==> config.mk <==
export PLATFORM = asap7
export DESIGN_NAME = store_buffer
export DESIGN_NICKNAME = d
export VERILOG_FILES = /design/src/rtl/store_buffer_pkg.sv /design/src/rtl/sb_fwd_select.sv /design/src/rtl/store_buffer.sv
export SDC_FILE = /design/constraint.sdc
export NUM_CORES = 1
export LEC_CHECK = 0
export BUFFER_PORTS_ARGS = -buffer_cell BUFx2_ASAP7_75t_R
export CAP_MARGIN = 20
export CELL_PAD_IN_SITES_DETAIL_PLACEMENT = 0
export CELL_PAD_IN_SITES_GLOBAL_PLACEMENT = 2
export CORE_MARGIN = 2.5
export CORE_UTILIZATION = 34
export CORNER = WC
export CTS_CLUSTER_SIZE = 14
export DETAILED_ROUTE_END_ITERATION = 8
export GPL_TIMING_DRIVEN = 0
export MAX_ROUTING_LAYER = M5
export PLACE_DENSITY_LB_ADDON = 0.1
export SYNTH_ARGS = -nofsm -noshare
export SYNTH_HDL_FRONTEND = slang
export SYNTH_SLANG_ARGS = --single-unit
==> constraint.sdc <==
# times in ps, capacitances in fF
create_clock -name clk -period 1077 [get_ports clk]
set_input_delay 269.25 -clock clk [delete_from_list [all_inputs] [get_ports clk]]
set_output_delay 269.25 -clock clk [all_outputs]
set_load 5 [all_outputs]
==> src/rtl/store_buffer_pkg.sv <==
// Shared definitions for the store buffer: default sizing, the word-address type
// and the helper that turns a byte address into a word address.
package store_buffer_pkg;

  localparam int SB_DEPTH = 4;
  localparam int SB_AW    = 32;

  typedef logic [SB_AW-3:0] word_addr_t;

  function automatic word_addr_t word_addr(input logic [SB_AW-1:0] byte_addr);
    return byte_addr[SB_AW-1:2];
  endfunction

endpackage

==> src/rtl/sb_fwd_select.sv <==
// Picks the youngest valid entry whose address matches the load.
// An entry is valid when its age offset from head is below count.
module sb_fwd_select #(
  parameter int DEPTH = 4,
  parameter int PW    = $clog2(DEPTH)
) (
  input  logic [DEPTH-1:0] match,
  input  logic [PW-1:0]    head,
  input  logic [PW:0]      count,
  output logic             hit,
  output logic [PW-1:0]    idx
);

  logic [PW-1:0] pos;

  // Walk oldest to youngest so a later match overrides an earlier one.
  always_comb begin
    hit = 1'b0;
    idx = '0;
    pos = '0;
    for (int k = 0; k < DEPTH; k++) begin
      pos = head + PW'(k);
      if (((PW+1)'(k) < count) && match[pos]) begin
        hit = 1'b1;
        idx = pos;
      end
    end
  end

endmodule

==> src/rtl/store_buffer.sv <==
// Word-granular store buffer: queues stores, drains them in order on cycles
// with no load, and forwards the youngest matching store to loads.
module store_buffer
  import store_buffer_pkg::*;
#(
  parameter int DEPTH = SB_DEPTH,
  parameter int AW    = SB_AW,
  parameter int DW    = 32
) (
  input  logic          clk,
  input  logic          reset,
  input  logic          st_valid,
  input  logic [AW-1:0] st_addr,
  input  logic [DW-1:0] st_data,
  output logic          st_ready,
  input  logic          ld_valid,
  input  logic [AW-1:0] ld_addr,
  output logic [DW-1:0] ld_data,
  output logic          ld_fwd,
  output logic          empty,
  output logic [AW-1:0] dm_addr,
  output logic [DW-1:0] dm_wdata,
  output logic          dm_MemWrite,
  input  logic [DW-1:0] dm_rdata
);

  localparam int PW = $clog2(DEPTH);

  logic [PW-1:0] head, tail;
  logic [PW:0]   count;
  logic [AW-3:0] ent_addr [DEPTH];
  logic [DW-1:0] ent_data [DEPTH];

  logic [AW-3:0]    st_waddr, ld_waddr;
  logic [DEPTH-1:0] match;
  logic             hit;
  logic [PW-1:0]    hit_idx;
  logic             accept, drain;

  if (AW == SB_AW) begin : g_pkg_addr
    assign st_waddr = word_addr(st_addr);
    assign ld_waddr = word_addr(ld_addr);
  end else begin : g_raw_addr
    assign st_waddr = st_addr[AW-1:2];
    assign ld_waddr = ld_addr[AW-1:2];
  end

  // Handshake: a store transfers on any edge where st_valid && st_ready; st_ready
  // is a pure function of registered count, so it never depends on this cycle's
  // drain or load.
  assign st_ready = (count != (PW+1)'(DEPTH));
  assign empty    = (count == '0);
  assign accept   = st_valid && st_ready;
  assign drain    = !ld_valid && (count != '0);

  always_ff @(posedge clk or negedge reset) begin
    if (!reset) begin
      head  <= '0;
      tail  <= '0;
      count <= '0;
    end else begin
      if (accept) tail <= tail + PW'(1);
      if (drain)  head <= head + PW'(1);
      case ({accept, drain})
        2'b10:   count <= count + (PW+1)'(1);
        2'b01:   count <= count - (PW+1)'(1);
        default: count <= count;
      endcase
    end
  end

  // Entry payload needs no reset: validity is carried by head/count alone.
  always_ff @(posedge clk) begin
    if (accept) begin
      ent_addr[tail] <= st_waddr;
      ent_data[tail] <= st_data;
    end
  end

  always_comb begin
    dm_addr     = '0;
    dm_wdata    = ent_data[head];
    dm_MemWrite = 1'b0;
    if (ld_valid) begin
      dm_addr = ld_addr;
    end else if (count != '0) begin
      dm_addr     = {ent_addr[head], 2'b00};
      dm_MemWrite = 1'b1;
    end
  end

  for (genvar i = 0; i < DEPTH; i++) begin : g_match
    assign match[i] = (ent_addr[i] == ld_waddr);
  end

  sb_fwd_select #(.DEPTH(DEPTH), .PW(PW)) u_fwd_select (
    .match (match),
    .head  (head),
    .count (count),
    .hit   (hit),
    .idx   (hit_idx)
  );

  assign ld_fwd  = ld_valid && hit;
  assign ld_data = hit ? ent_data[hit_idx] : dm_rdata;

endmodule

# After elaboration in Yosys (flattened, before gate mapping)
# Memories as Yosys holds them, arrays and structs flattened.
# Cells that the tools add are included.
classes:
  n_addsub: 6
  magnitude_cmp: 8
  eq_ne: 7
  mux: 24
  reduce_logical: 11
op_table:
  columns: ["cell", "count"]
  rows:
  - ["30-bit == test", 4]
  - ["32-bit 2-to-1 mux", 3]
  - ["2-bit by 3-bit less-than comparator with 1-bit output (second input constant)", 4]
  - ["1-bit 2-to-1 mux", 12]
  - ["1-bit binary-select mux with 2-bit select", 4]
  - ["2-bit 2-to-1 mux", 4]
  - ["1-bit logical AND", 7]
  - ["1-bit by 3-bit less-than comparator with 1-bit output (first input constant)", 2]
  - ["2-bit by 3-bit less-than comparator with 1-bit output (first input constant)", 2]
  - ["3-bit case mux with 2 select lines", 1]
  - ["2-bit by 1-bit adder with 2-bit output (second input constant)", 2]
  - ["2-bit adder (second input constant)", 2]
  - ["3-bit by 1-bit adder with 3-bit output (second input constant)", 1]
  - ["3-bit logical NOT", 1]
  - ["3-bit inequality test (second input constant)", 1]
  - ["3-bit nonzero test", 1]
  - ["3-bit by 1-bit subtractor with 3-bit output (second input constant)", 1]
  - ["2-bit by 1-bit == test with 1-bit output (second input constant)", 1]
  - ["2-bit == test (second input constant)", 1]
  - ["2-bit nonzero test", 1]
  - ["1-bit logical NOT", 1]
totals:
  register_bits: 7
  mem_bits_rw: 248
  input_bits: 132
  output_inout_bits: 100
  word_cells: 61
  mem_count: 2
memory_table:
  columns: ["name", "words", "word_bits", "read_ports", "rd_ports_with_merged_regs", "wr", "line", "text"]
  rows:
  - ["ent_data", 4, 32, 2, 0, 1, "store_buffer.sv:32", "logic [DW-1:0] ent_data [DEPTH];"]
  - ["ent_addr", 4, 30, 5, 0, 1, "store_buffer.sv:31", "logic [AW-3:0] ent_addr [DEPTH];"]

# Longest topological paths before layout
# Gate-level depths: netlist of the first run.
# An unclocked memory read counts as a cell.
logic_depth:
  word_depth: 10
  mapped_depth: 13
  mapped_depth_nobuf: 10

# Cells and area by module
# Synthesis of the first run repeated with hierarchy kept, for this count alone.
unflattened:
  cells_unflattened: 1898
  area_unflattened_um2: 236.065
modules_own_cells:
  columns: ["mod", "instances", "cells_per_inst", "area_each_um2", "seq_area_each_um2"]
  rows:
  - ["store_buffer", 1, 1858, 231.530, 74.970]
  - ["sb_fwd_select", 1, 40, 4.534, 0.000]

# Least setup slack after synthesis of the first run
# Ideal clock, no wire load.
synth_timing:
  path_type: "input to output"
  startpoint: "input port ld_addr[25]"
  endpoint: "output port ld_data[0]"
  arrival_time_ps: 824.2
  t_required_ps: 807.8
  path_slack_ps: -16.5
  path_stages: 13
  n_path_buf: 3
  cell_sequence: "BUFx4f OA22x2 AND4x1 AND2x2 AND5x1 OA21x2 AOI221x1 OR5x1 BUFx6f BUFx6f AND3x1 OA33x2 NAND2x1"
synth_via:
  elab_chain_len: 10
  word_cells_on_any_way: 26
  classes_between: "eq/ne: 4; mux: 17; reduce/logical: 4; memory: 1"
synth_lines:
  columns: ["item", "line", "text"]
  rows:
  - ["start: declaration", "store_buffer.sv:17", "input logic [AW-1:0] ld_addr,"]
  - ["30-bit == test", "store_buffer.sv:93", "assign match[i] = (ent_addr[i] == ld_waddr);"]
  - ["1-bit binary-select mux with 2-bit select", "sb_fwd_select.sv:23", "if (((PW+1)'(k) < count) && match[pos]) begin"]
  - ["1-bit 2-to-1 mux (implied by the code)", "sb_fwd_select.sv:23", null]
  - ["1-bit logical AND", "sb_fwd_select.sv:23", null]
  - ["2-bit 2-to-1 mux (4 in series)", "sb_fwd_select.sv:23", null]
  - ["memory read 4 x 32 bit", null, null]
  - ["32-bit 2-to-1 mux *", "store_buffer.sv:105", "assign ld_data = hit ? ent_data[hit_idx] : dm_rdata;"]
  - ["end: declaration", "store_buffer.sv:18", "output logic [DW-1:0] ld_data,"]
# Mark *: on every way between the ends. The rest lies on a longest branch, timed or not. The select of a mux whose other input is x is not followed.

# Final worst setup path of the first run
layout_timing:
  startpoint: "input port ld_addr[28]"
  endpoint: "output port ld_data[25]"
# The elaborated chain is that of the path after synthesis.

==> qor.csv, run 1 <==
stage,metric,value,unit
sta,fin_crit,1182,ps
critical_path,slowest_delay,70,ps
grt,grt_start_max_net_pins,16,
die,start_util,34.5,%
routing,vias,19306,
sta,setup_tns,-3156,ps
grt,grt_pass1_wl,11600,um
grt,grt_usage,12.9,%
die,die_area,975,um^2
sta,final_max_slew_viol_count,0,
synth,yosys_warnings,1,
outcome,status,finished with violations,
routing,ant_nets,0,
flow_run,drv_cap,0,
critical_path,r2r-end,ent_addr[1][23],
grt,grt_pass1_vias,16926,
synth,ys_seq_area_share,32.1,%
sta,max-slew-margin-rel,59.6,%
power_and_ir_drop,p_leak,3350,nW
sta,tightest_slew,129,ps
die,coreArea,677,um^2
routing,firstDrtPassIters,4,
grt,gr-total-overflow,0,
critical_path,path_cells,BUFx12f -> XOR2x2 -> AND4x1 -> AND4x2 -> BUFx3 -> AND4x1 -> OAI21x1 -> AO221x1 -> BUFx3 -> AND5x2 -> BUFx6f -> OA21x2 -> OA33x2 -> NAND2x2 -> BUFx6f,
cts,hold_buffers,0,
critical_path,cp_top_family,simple AND/OR/NAND/NOR gates,
synth,yosysTopAreaCellShare,30.9,%
critical_path,critPathArrivalTime,913,ps
sta,timing.hold.ws,113,ps
placed_design,gp_congestion,0.697,
critical_path,critPathSlowestCell,OA33x2,
power_and_ir_drop,power_density,6350,nW/um^2
power_and_ir_drop,p_total,1.76,mW
critical_path,crit_type,input port to primary output,
cells_and_area,final_nets,2321,
synth,synthCells,1893,
routing,drt_iter0_markers,379,
routing,wl_m3,4190,um
synth,postSynthAreaPerCell,0.123,um^2
routing,wl_m2,3300,um
cells_and_area,diodes,0,
cts,cts-htree-levels,1,
critical_path,worstPathBufferInverterCount,5,
cts,cts_tree,built,
cts,cts_buffers,22,
critical_path,critPathMaxFanout,5,
critical_path,crit_path_end,ld_data[25],
critical_path,required,808,ps
critical_path,endpoint_kind,primary output,
cells_and_area,fin_util,40.9,%
routing,wl_m4,665,um
critical_path,worstSetupStartpoint,ld_addr[28],
cts,clock_path_buffers,3,
synth,ys_types,42,
critical_path,cp-start-kind,input port,
synth,ys_seq_elements,255,
cts,clkTransAtPathRegs,20,ps
cells_and_area,drive_gt1_share,39.5,%
cts,clock_sinks,255,
die,ios,232,
die,die_x,31.2,um
routing,wl_per_cell,3.50,um
routing,route.detailed.drc,0,
synth,synthArstFlopShare,2.75,%
synth,synth_ff_type,DFFHQNx1,
routing,avgViaCountPerCell,7.94,
min_path,hold_class,register to register,
synth,yosys.area.top_type,DFFHQNx1,
critical_path,path_depth,15,
die,die_h,31.2,um
cts,clk_latency,138,ps
cts,root_buffer,BUFx8,
placed_design,io_buffers,228,
critical_path,reg2reg_slack,476,ps
synth,syn-cell-area,234,um^2
power_and_ir_drop,peakVddDrop,2040,uV
placed_design,hpwl,6440,um
routing,top_layer,M5,
synth,yosys.cell_count.top_type,AO21x1,
sta,max_freq,846,MHz
outcome,violations,setup timing,
sta,report.final.setup_viol,32,
sta,finalWorstSetupSlack,-105,ps
sta,finalCritPeriodShare,110,%
cells_and_area,area_delta_synth_final,18.5,%
synth,synth_common_cells,"AO21x1 (320), NOR2x1 (260), DFFHQNx1 (248), BUFx2 (141), NAND2x1 (141)",
placed_design,place_ws,-237,ps
synth,netlist_top_cells_area,"DFFHQNx1 (31%), AO21x1 (12%), NOR2x1 (9.7%)",
sta,hold_violations,0,
critical_path,reg2reg_depth,9,
die,row_count,96,
critical_path,r2r-start,count[2],
routing,wl,8520,um
sta,rsz0062_at_grt,true,
sta,skew,18.6,ps
-- worst min-delay path, delay by kind of cell, from the launching register on --
kind	cells	cell delay, ps
simple gates	1	22
compound gates	1	28
flops	1	82
-- cells by family (layout without fill, tap and decap cells) --
| group | after synthesis | in the layout | share of synthesized area, % |
|---|---|---|---|
| xor gates and xnor gates | 114 | 114 | 7.96 |
| other | 1 | 7 | 0.0187 |
| AOI/OAI and AO/OA | 619 | 619 | 27.4 |
| and+or+nand+nor | 648 | 650 | 25.7 |
| DFF | 255 | 255 | 32.1 |
| buffers and inverters | 256 | 546 | 6.88 |
-- worst min path at each step --
stage               slack [ps]       startpoint               to  depth (start not counted)
finish                     113   ent_data[1][0]   ent_data[1][0]                          2
CTS                        113   ent_data[1][8]   ent_data[1][8]                          2
global placement           112  ent_data[1][16]  ent_data[1][16]                          2
floorplan                  108  ent_data[1][23]  ent_data[1][23]                          2
detailed placement         113   ent_data[1][8]   ent_data[1][8]                          2
global route               118  ent_data[1][13]  ent_data[1][13]                          2
-- layout make-up --
cell class                      count  area (um^2)
Tie cell                            7        0.306
Inverter                          104         4.55
Sequential cell                   255         75.0
Timing Repair Buffer              266         24.7
Tap cell                          241         7.03
Multi-Input combinational cell   1383          144
Fill cell                        3565          401
Buffer                            150         13.5
Clock inverter                      1        0.321
Clock buffer                       25         7.09
-- per-stage QoR --
| stage | cells | instance area [um^2] |
|---|---|---|
| floorplan | 1899 | 235 |
| global placement | 2368 | 258 |
| detailed placement | 2368 | 258 |
| CTS | 2405 | 271 |
| global route | 2432 | 277 |
| finish | 2432 | 277 |
-- metal layers --
layer,up-vias,global-route usage [%]
M5,0,2.41
M4,209,2.41
M2,10900,22.0
M3,1115,21.1
M1,7082,-
M7,-,-
M6,0,-
-- repair_timing --
item                       in CTS  in global routing
setup buffers                  13                 22
setup endpoints to repair      32                 32
cloned                          0                  5
resized for setup             152                103
pin swaps                      30                 64
-- power breakdown --
| group | switching (mW) | leakage [nW] | internal (mW) |
|---|---|---|---|
| Combinational | 0.510 | 2430 | 0.485 |
| Sequential | 0.129 | 768 | 0.435 |
| Clock | 0.0858 | 156 | 0.109 |
| Total | 0.724 | 3350 | 1.03 |
-- sequential cells by signal (all words and copies together), names as in the netlist --
register  flops
head          2
ent_data    128
tail          2
ent_addr    120
count         3
-- placed cells by master, fill, tap and decap left out, types with 61 or more instances in the layout --
cell type | netlist | routed
NOR2x1 | 260 | 256
OA21x2 | 92 | 92
INVx1 | 104 | 104
BUFx2 | 141 | 308
AO21x1 | 320 | 319
OA211x2 | 97 | 97
AND3x1 | 79 | 77
NAND2x1 | 141 | 137
BUFx6f | 3 | 61
DFFHQNx1 | 248 | 248
XOR2x2 | 68 | 68
No activity file was read; power rests on OpenSTA's default activity.
==> run 2, diff against run 1 <==
==> constraint.sdc (replaced) <==
# times in ps, capacitances in fF
create_clock -name clk -period 1077 [get_ports clk]
set_input_delay 53.85 -clock clk [delete_from_list [all_inputs] [get_ports clk]]
set_output_delay 53.85 -clock clk [all_outputs]
set_load 5 [all_outputs]
==> run 2 against run 1 <==
The flow now finishes without violations. Final cell count up 3.8%. Sequential power about the same. Critical path depth down 3. Global-route usage up 0.22 points. Die area unchanged. First-iteration DRC count down 13%. Clock power about the same. Critical path type is now register to primary output.
==> qor.csv, run 2 (synthesis results as in run 1) <==
stage,metric,value,unit
sta,finalWorstSetupSlack,52.8,ps
routing,firstDrtPassIters,4,
sta,report.final.setup_viol,0,
cts,clk_latency,131,ps
outcome,status,"finished, final reports clean",
cts,clkTransAtPathRegs,20,ps
sta,rsz0062_at_grt,false,
cts,cts_buffers,22,
sta,fin_crit,1024,ps
sta,finalCritPeriodShare,95.1,%
sta,max-slew-margin-rel,52.7,%
critical_path,critPathArrivalTime,970,ps
cells_and_area,seqCellArea,75.0,um^2
grt,grt_pass1_vias,17514,
power_and_ir_drop,peakVddDrop,1940,uV
placed_design,place_ws,178,ps
sta,timing.hold.ws,11.6,ps
cells_and_area,diodes,0,
sta,final_max_slew_viol_count,0,
die,die_x,31.2,um
routing,wl,8570,um
die,die_h,31.2,um
routing,wl_m2,3350,um
power_and_ir_drop,p_total,1.74,mW
routing,route.detailed.drc,0,
critical_path,crit_type,register to primary output,
critical_path,reg2reg_depth,9,
critical_path,reg2reg_slack,488,ps
placed_design,gp_congestion,0.650,
min_path,hold_class,input port to asynchronous set/reset pin,
grt,grt_usage,13.1,%
cells_and_area,area_delta_synth_final,17.5,%
cts,clock_path_buffers,3,
grt,grt_pass1_wl,11900,um
sta,setup_tns,0,ps
routing,wl_m3,4200,um
grt,grt_start_max_net_pins,16,
placed_design,io_buffers,228,
cells_and_area,top_register,ent_data,
cells_and_area,fin_util,40.5,%
sta,tightest_slew,151,ps
routing,ant_nets,0,
routing,avgViaCountPerCell,7.77,
cells_and_area,final_common_cell,BUFx2,
cells_and_area,largestRegisters,"ent_data x128, ent_addr x120, count x3",
critical_path,cp-start-kind,register,
grt,gr-total-overflow,0,
critical_path,cpMostUsedCell,BUFx2,
routing,vias,19614,
placed_design,hpwl,6470,um
critical_path,required,1023,ps
cells_and_area,final_cell_mix,"BUFx2 (501), AO21x1 (320), NOR2x1 (260)",
cts,clock_sinks,255,
cts,cts_tree,built,
routing,wl_per_cell,3.39,um
critical_path,r2r-start,count[2],
die,start_util,34.5,%
cts,postCtsSetupBuffers,0,
cts,cts-htree-levels,1,
sta,hold_violations,0,
cts,root_buffer,BUFx8,
flow_run,drv_cap,0,
critical_path,r2r-end,ent_data[1][15],
sta,max_freq,976,MHz
power_and_ir_drop,p_leak,3160,nW
routing,wl_m4,714,um
critical_path,endpoint_kind,primary output,
critical_path,path_cells,XNOR2x2 -> OR4x1 -> NOR2x1 -> AND3x1 -> AO33x2 -> AO21x1 -> AOI211x1 -> AO221x1 -> BUFx2 -> OA33x2 -> NAND2x2 -> BUFx2,
die,coreArea,677,um^2
sta,skew,9.77,ps
power_and_ir_drop,power_density,6320,nW/um^2
die,row_count,96,
critical_path,worstPathBufferInverterCount,2,
cells_and_area,drive_gt1_share,40.9,%
cells_and_area,multi_input_area,143,um^2
critical_path,slowest_delay,103,ps
critical_path,cp_top_family,compound AO/OA/AOI/OAI gates,
critical_path,critPathSlowestCell,DFFHQNx1,
die,ios,232,
routing,drt_iter0_markers,329,
die,die_area,975,um^2
cells_and_area,largest_reg_flops,128,
cells_and_area,final_nets,2413,
critical_path,critPathMaxFanout,10,
cells_and_area,fillCellCount,3658,
run 2: cell types whose count changed in the layout (fill, tap and decap cells not counted), moves of 9 or more:
cell	previous run	this run
BUFx2	308	501
BUFx6f	61	3
BUFx3	22	4
BUFx12f	13	0
BUFx4f	14	5
run 2: repair_timing:
item                                    in CTS  in global routing
endpoints found under the hold margin      257                  0
hold buffers                               130                  0
endpoints found under the setup margin       0                  2
resized for setup                            0                  0
run 2: metrics by stage:
| stage | cell area (um^2) | std cells |
|---|---|---|
| 2_1_floorplan | 234 | 1899 |
| 3_3_place_gp | 258 | 2368 |
| 3_5_place_dp | 258 | 2368 |
| 4_1_cts | 275 | 2525 |
| 5_1_grt | 275 | 2525 |
| 6_report | 275 | 2525 |
run 2: how the worst max path moves through the flow:
stage,from,end,depth (start not counted)
CTS,ent_addr[3][17],ld_data[29],12
finish,ent_addr[3][2],ld_data[28],12
global route,ent_addr[3][2],ld_data[29],12
detailed placement,ent_addr[3][2],ld_data[29],12
global placement,ent_addr[3][2],ld_data[29],12
floorplan,ent_addr[2][24],ld_data[0],12
run 2: power breakdown:
group	switching (mW)	leakage, nW	internal, mW	total [mW]
registers	0.128	768	0.435	0.564
clock network	0.0859	157	0.110	0.196
logic	0.506	2230	0.468	0.976
total	0.720	3160	1.01	1.74
run 2: final cells by class:
cell class	instances	area share, %
Buffer	152	4.20
Clock buffer	26	2.62
Clock inverter	1	0.127
Inverter	104	1.66
Multi-Input combinational cell	1381	51.9
Sequential cell	255	27.3
Tap cell	241	2.56
Tie cell	7	0.111
Timing Repair Buffer	358	9.50
run 2: tightest hold or removal path, stage by stage:
cell,delay [ps]
BUFx2,19
BUFx2,23
BUFx2,23
BUFx2,23
BUFx2,40
run 2: metal layers:
metal  global-route usage (%)  vias up  part of all wire (%)
M1                          -     7269                     -
M2                       22.5    11065                    39
M3                       21.5     1093                    49
M4                       2.56      187                   8.3
M5                       2.08        0                   3.4
M6                          -        0                     0
M7                          -        -                     0
==> run 3, diff against run 2 <==
--- a/config.mk
+++ b/config.mk
@@ -7,7 +7,7 @@
 export LEC_CHECK = 0
 export BUFFER_PORTS_ARGS = -buffer_cell BUFx2_ASAP7_75t_R
 export CAP_MARGIN = 20
-export CELL_PAD_IN_SITES_DETAIL_PLACEMENT = 0
+export CELL_PAD_IN_SITES_DETAIL_PLACEMENT = 1
 export CELL_PAD_IN_SITES_GLOBAL_PLACEMENT = 2
 export CORE_MARGIN = 2.5
 export CORE_UTILIZATION = 34
==> run 3 against run 2 <==
Critical path type unchanged. Power increased by 0.29%. Critical path depth unchanged. Die area unchanged. Core utilization barely moved. Global-route usage up 0.27 points.
==> qor.csv, run 3 (synthesis results as in run 1) <==
stage,metric,value,unit
power_and_ir_drop,netSwitchingFraction,41.5,%
routing,top_layer,M5,
cells_and_area,final_nets,2413,
routing,wl_m3,4300,um
routing,vias,19692,
die,die_area,975,um^2
die,die_x,31.2,um
cts,hold_buffers,130,
sta,skew,12.2,ps
cells_and_area,fin_util,40.6,%
grt,gr-total-overflow,0,
critical_path,slowest_delay,104,ps
cells_and_area,drive_gt1_share,41.0,%
placed_design,io_buffers,228,
outcome,status,"finished, final reports clean",
cells_and_area,top_register,ent_data,
critical_path,critPathArrivalTime,997,ps
power_and_ir_drop,power_frac_comb,56.2,%
min_path,hold_class,input port to asynchronous set/reset pin,
sta,max-slew-margin-rel,45.6,%
sta,setup_tns,0,ps
die,die_h,31.2,um
power_and_ir_drop,power_density,6340,nW/um^2
grt,grt_usage,13.4,%
routing,avgViaCountPerCell,7.80,
cts,clock_sinks,255,
cells_and_area,area_delta_synth_final,17.6,%
critical_path,crit_type,register to primary output,
sta,report.final.setup_viol,0,
routing,wl_m4,650,um
cells_and_area,largest_reg_flops,128,
sta,finalCritPeriodShare,97.6,%
critical_path,path_cells,XNOR2x2 -> OR4x1 -> NOR2x1 -> AND3x1 -> AO33x2 -> AO21x1 -> AOI211x1 -> AO221x1 -> BUFx2 -> OA33x2 -> NAND2x2 -> BUFx2,
cts,postCtsSetupBuffers,0,
sta,timing.hold.ws,10.6,ps
cts,post_cts_resize_count,0,
power_and_ir_drop,p_leak,3160,nW
cts,cts-htree-levels,1,
die,coreArea,677,um^2
cts,clkTransAtPathRegs,20,ps
cells_and_area,seqCellArea,75.0,um^2
critical_path,cp-start-kind,register,
cts,clk_latency,131,ps
routing,firstDrtPassIters,4,
grt,grt_start_max_net_pins,16,
cells_and_area,largestRegisters,"ent_data x128, ent_addr x120, count x3",
cts,root_buffer,BUFx8,
routing,ant_nets,0,
routing,wl,8710,um
sta,rsz0062_at_grt,false,
power_and_ir_drop,p_total,1.74,mW
cells_and_area,multi_input_area,143,um^2
cells_and_area,final_common_cell,BUFx2,
critical_path,required,1023,ps
placed_design,placed_cell_area,258,um^2
grt,grt_pass1_vias,18100,
sta,tightest_slew,174,ps
die,row_count,96,
routing,drt_iter0_markers,339,
routing,route.detailed.drc,0,
grt,grt_pass1_wl,12200,um
sta,hold_violations,0,
sta,max_freq,951,MHz
sta,final_max_slew_viol_count,0,
power_and_ir_drop,sequentialPowerShare,32.4,%
cts,cts_buffers,22,
critical_path,critPathMaxFanout,10,
power_and_ir_drop,peakVddDrop,1840,uV
cts,clock_path_buffers,3,
cells_and_area,fillCellCount,4372,
placed_design,hpwl,6620,um
cells_and_area,final_area,275,um^2
cells_and_area,final_cell_mix,"BUFx2 (502), AO21x1 (320), NOR2x1 (260)",
critical_path,cpMostUsedCell,BUFx2,
routing,wl_m2,3440,um
cells_and_area,diodes,0,
power_and_ir_drop,p_int,1.02,mW
cts,cts_tree,built,
critical_path,endpoint_kind,primary output,
flow_run,drv_cap,0,
sta,fin_crit,1051,ps
routing,wl_per_cell,3.45,um
power_and_ir_drop,p_switching,0.723,mW
critical_path,critPathSlowestCell,DFFHQNx1,
die,ios,232,
placed_design,gp_congestion,0.650,
power_and_ir_drop,power_frac_clock,11.4,%
die,start_util,34.5,%
## run 3: cell count changes in the layout (fill, tap and decap cells not counted)
cell          before  now
BUFx10             0    1
BUFx2            501  502
BUFx4f             5    4
CKINVDCx5p33       0    1
CKINVDCx6p67       1    0
## run 3: final timing paths
check	slack, ps	depth (start not counted)	from	to
max	26	12	ent_addr[3][2]	ld_data[20]
min	11	5	reset	tail[1]
max reg2reg	485	9	count[2]	ent_addr[3][17]
min reg2reg	113	2	ent_data[1][20]	ent_data[1][20]
max in group asynchronous	1037	5	reset	count[2]
min in group clk	12	4	st_addr[12]	ent_addr[3][10]
## run 3: layer usage
layer  GRT usage, %  vias to the layer above
M6                -                        0
M2             22.9                    11200
M5             2.30                        0
M7                -                        -
M1                -                     7270
M3             22.1                     1028
M4             2.31                      194
## run 3: critical path: cells and delay by family (launching register included)
kind                      cells  cell delay, ps
and+or+nand+nor               4             206
buffers and inverters         2             112
DFF                           1             104
xor gates and xnor gates      1              68
AOI/OAI and AO/OA             5             363
## run 3: final cells by class
class	instances	share of cell area (%)
inverter	104	1.66
timing repair buffer	358	9.50
sequential	255	27.3
tap	241	2.56
clock inverter	1	0.117
tie	7	0.111
multi-input combinational	1381	51.9
buffer	152	4.20
clock buffer	27	2.68
## run 3: power by group through the flow
stage / sequential (mW) / combinational [mW] / clock [mW]
after floorplan: 0.552 / 0.770 / 0
after global placement: 0.569 / 0.967 / 0
after detailed placement: 0.571 / 0.974 / 0
after CTS: 0.565 / 0.983 / 0.201
after global routing: 0.573 / 1.02 / 0.208
final: 0.565 / 0.978 / 0.198
## run 3: metrics by stage
step,setup slack [ps],instances
floorplan,370,1899
global placement,176,2368
detailed placement,175,2368
CTS,27.3,2526
global route,2.51,2526
finish,25.8,2526
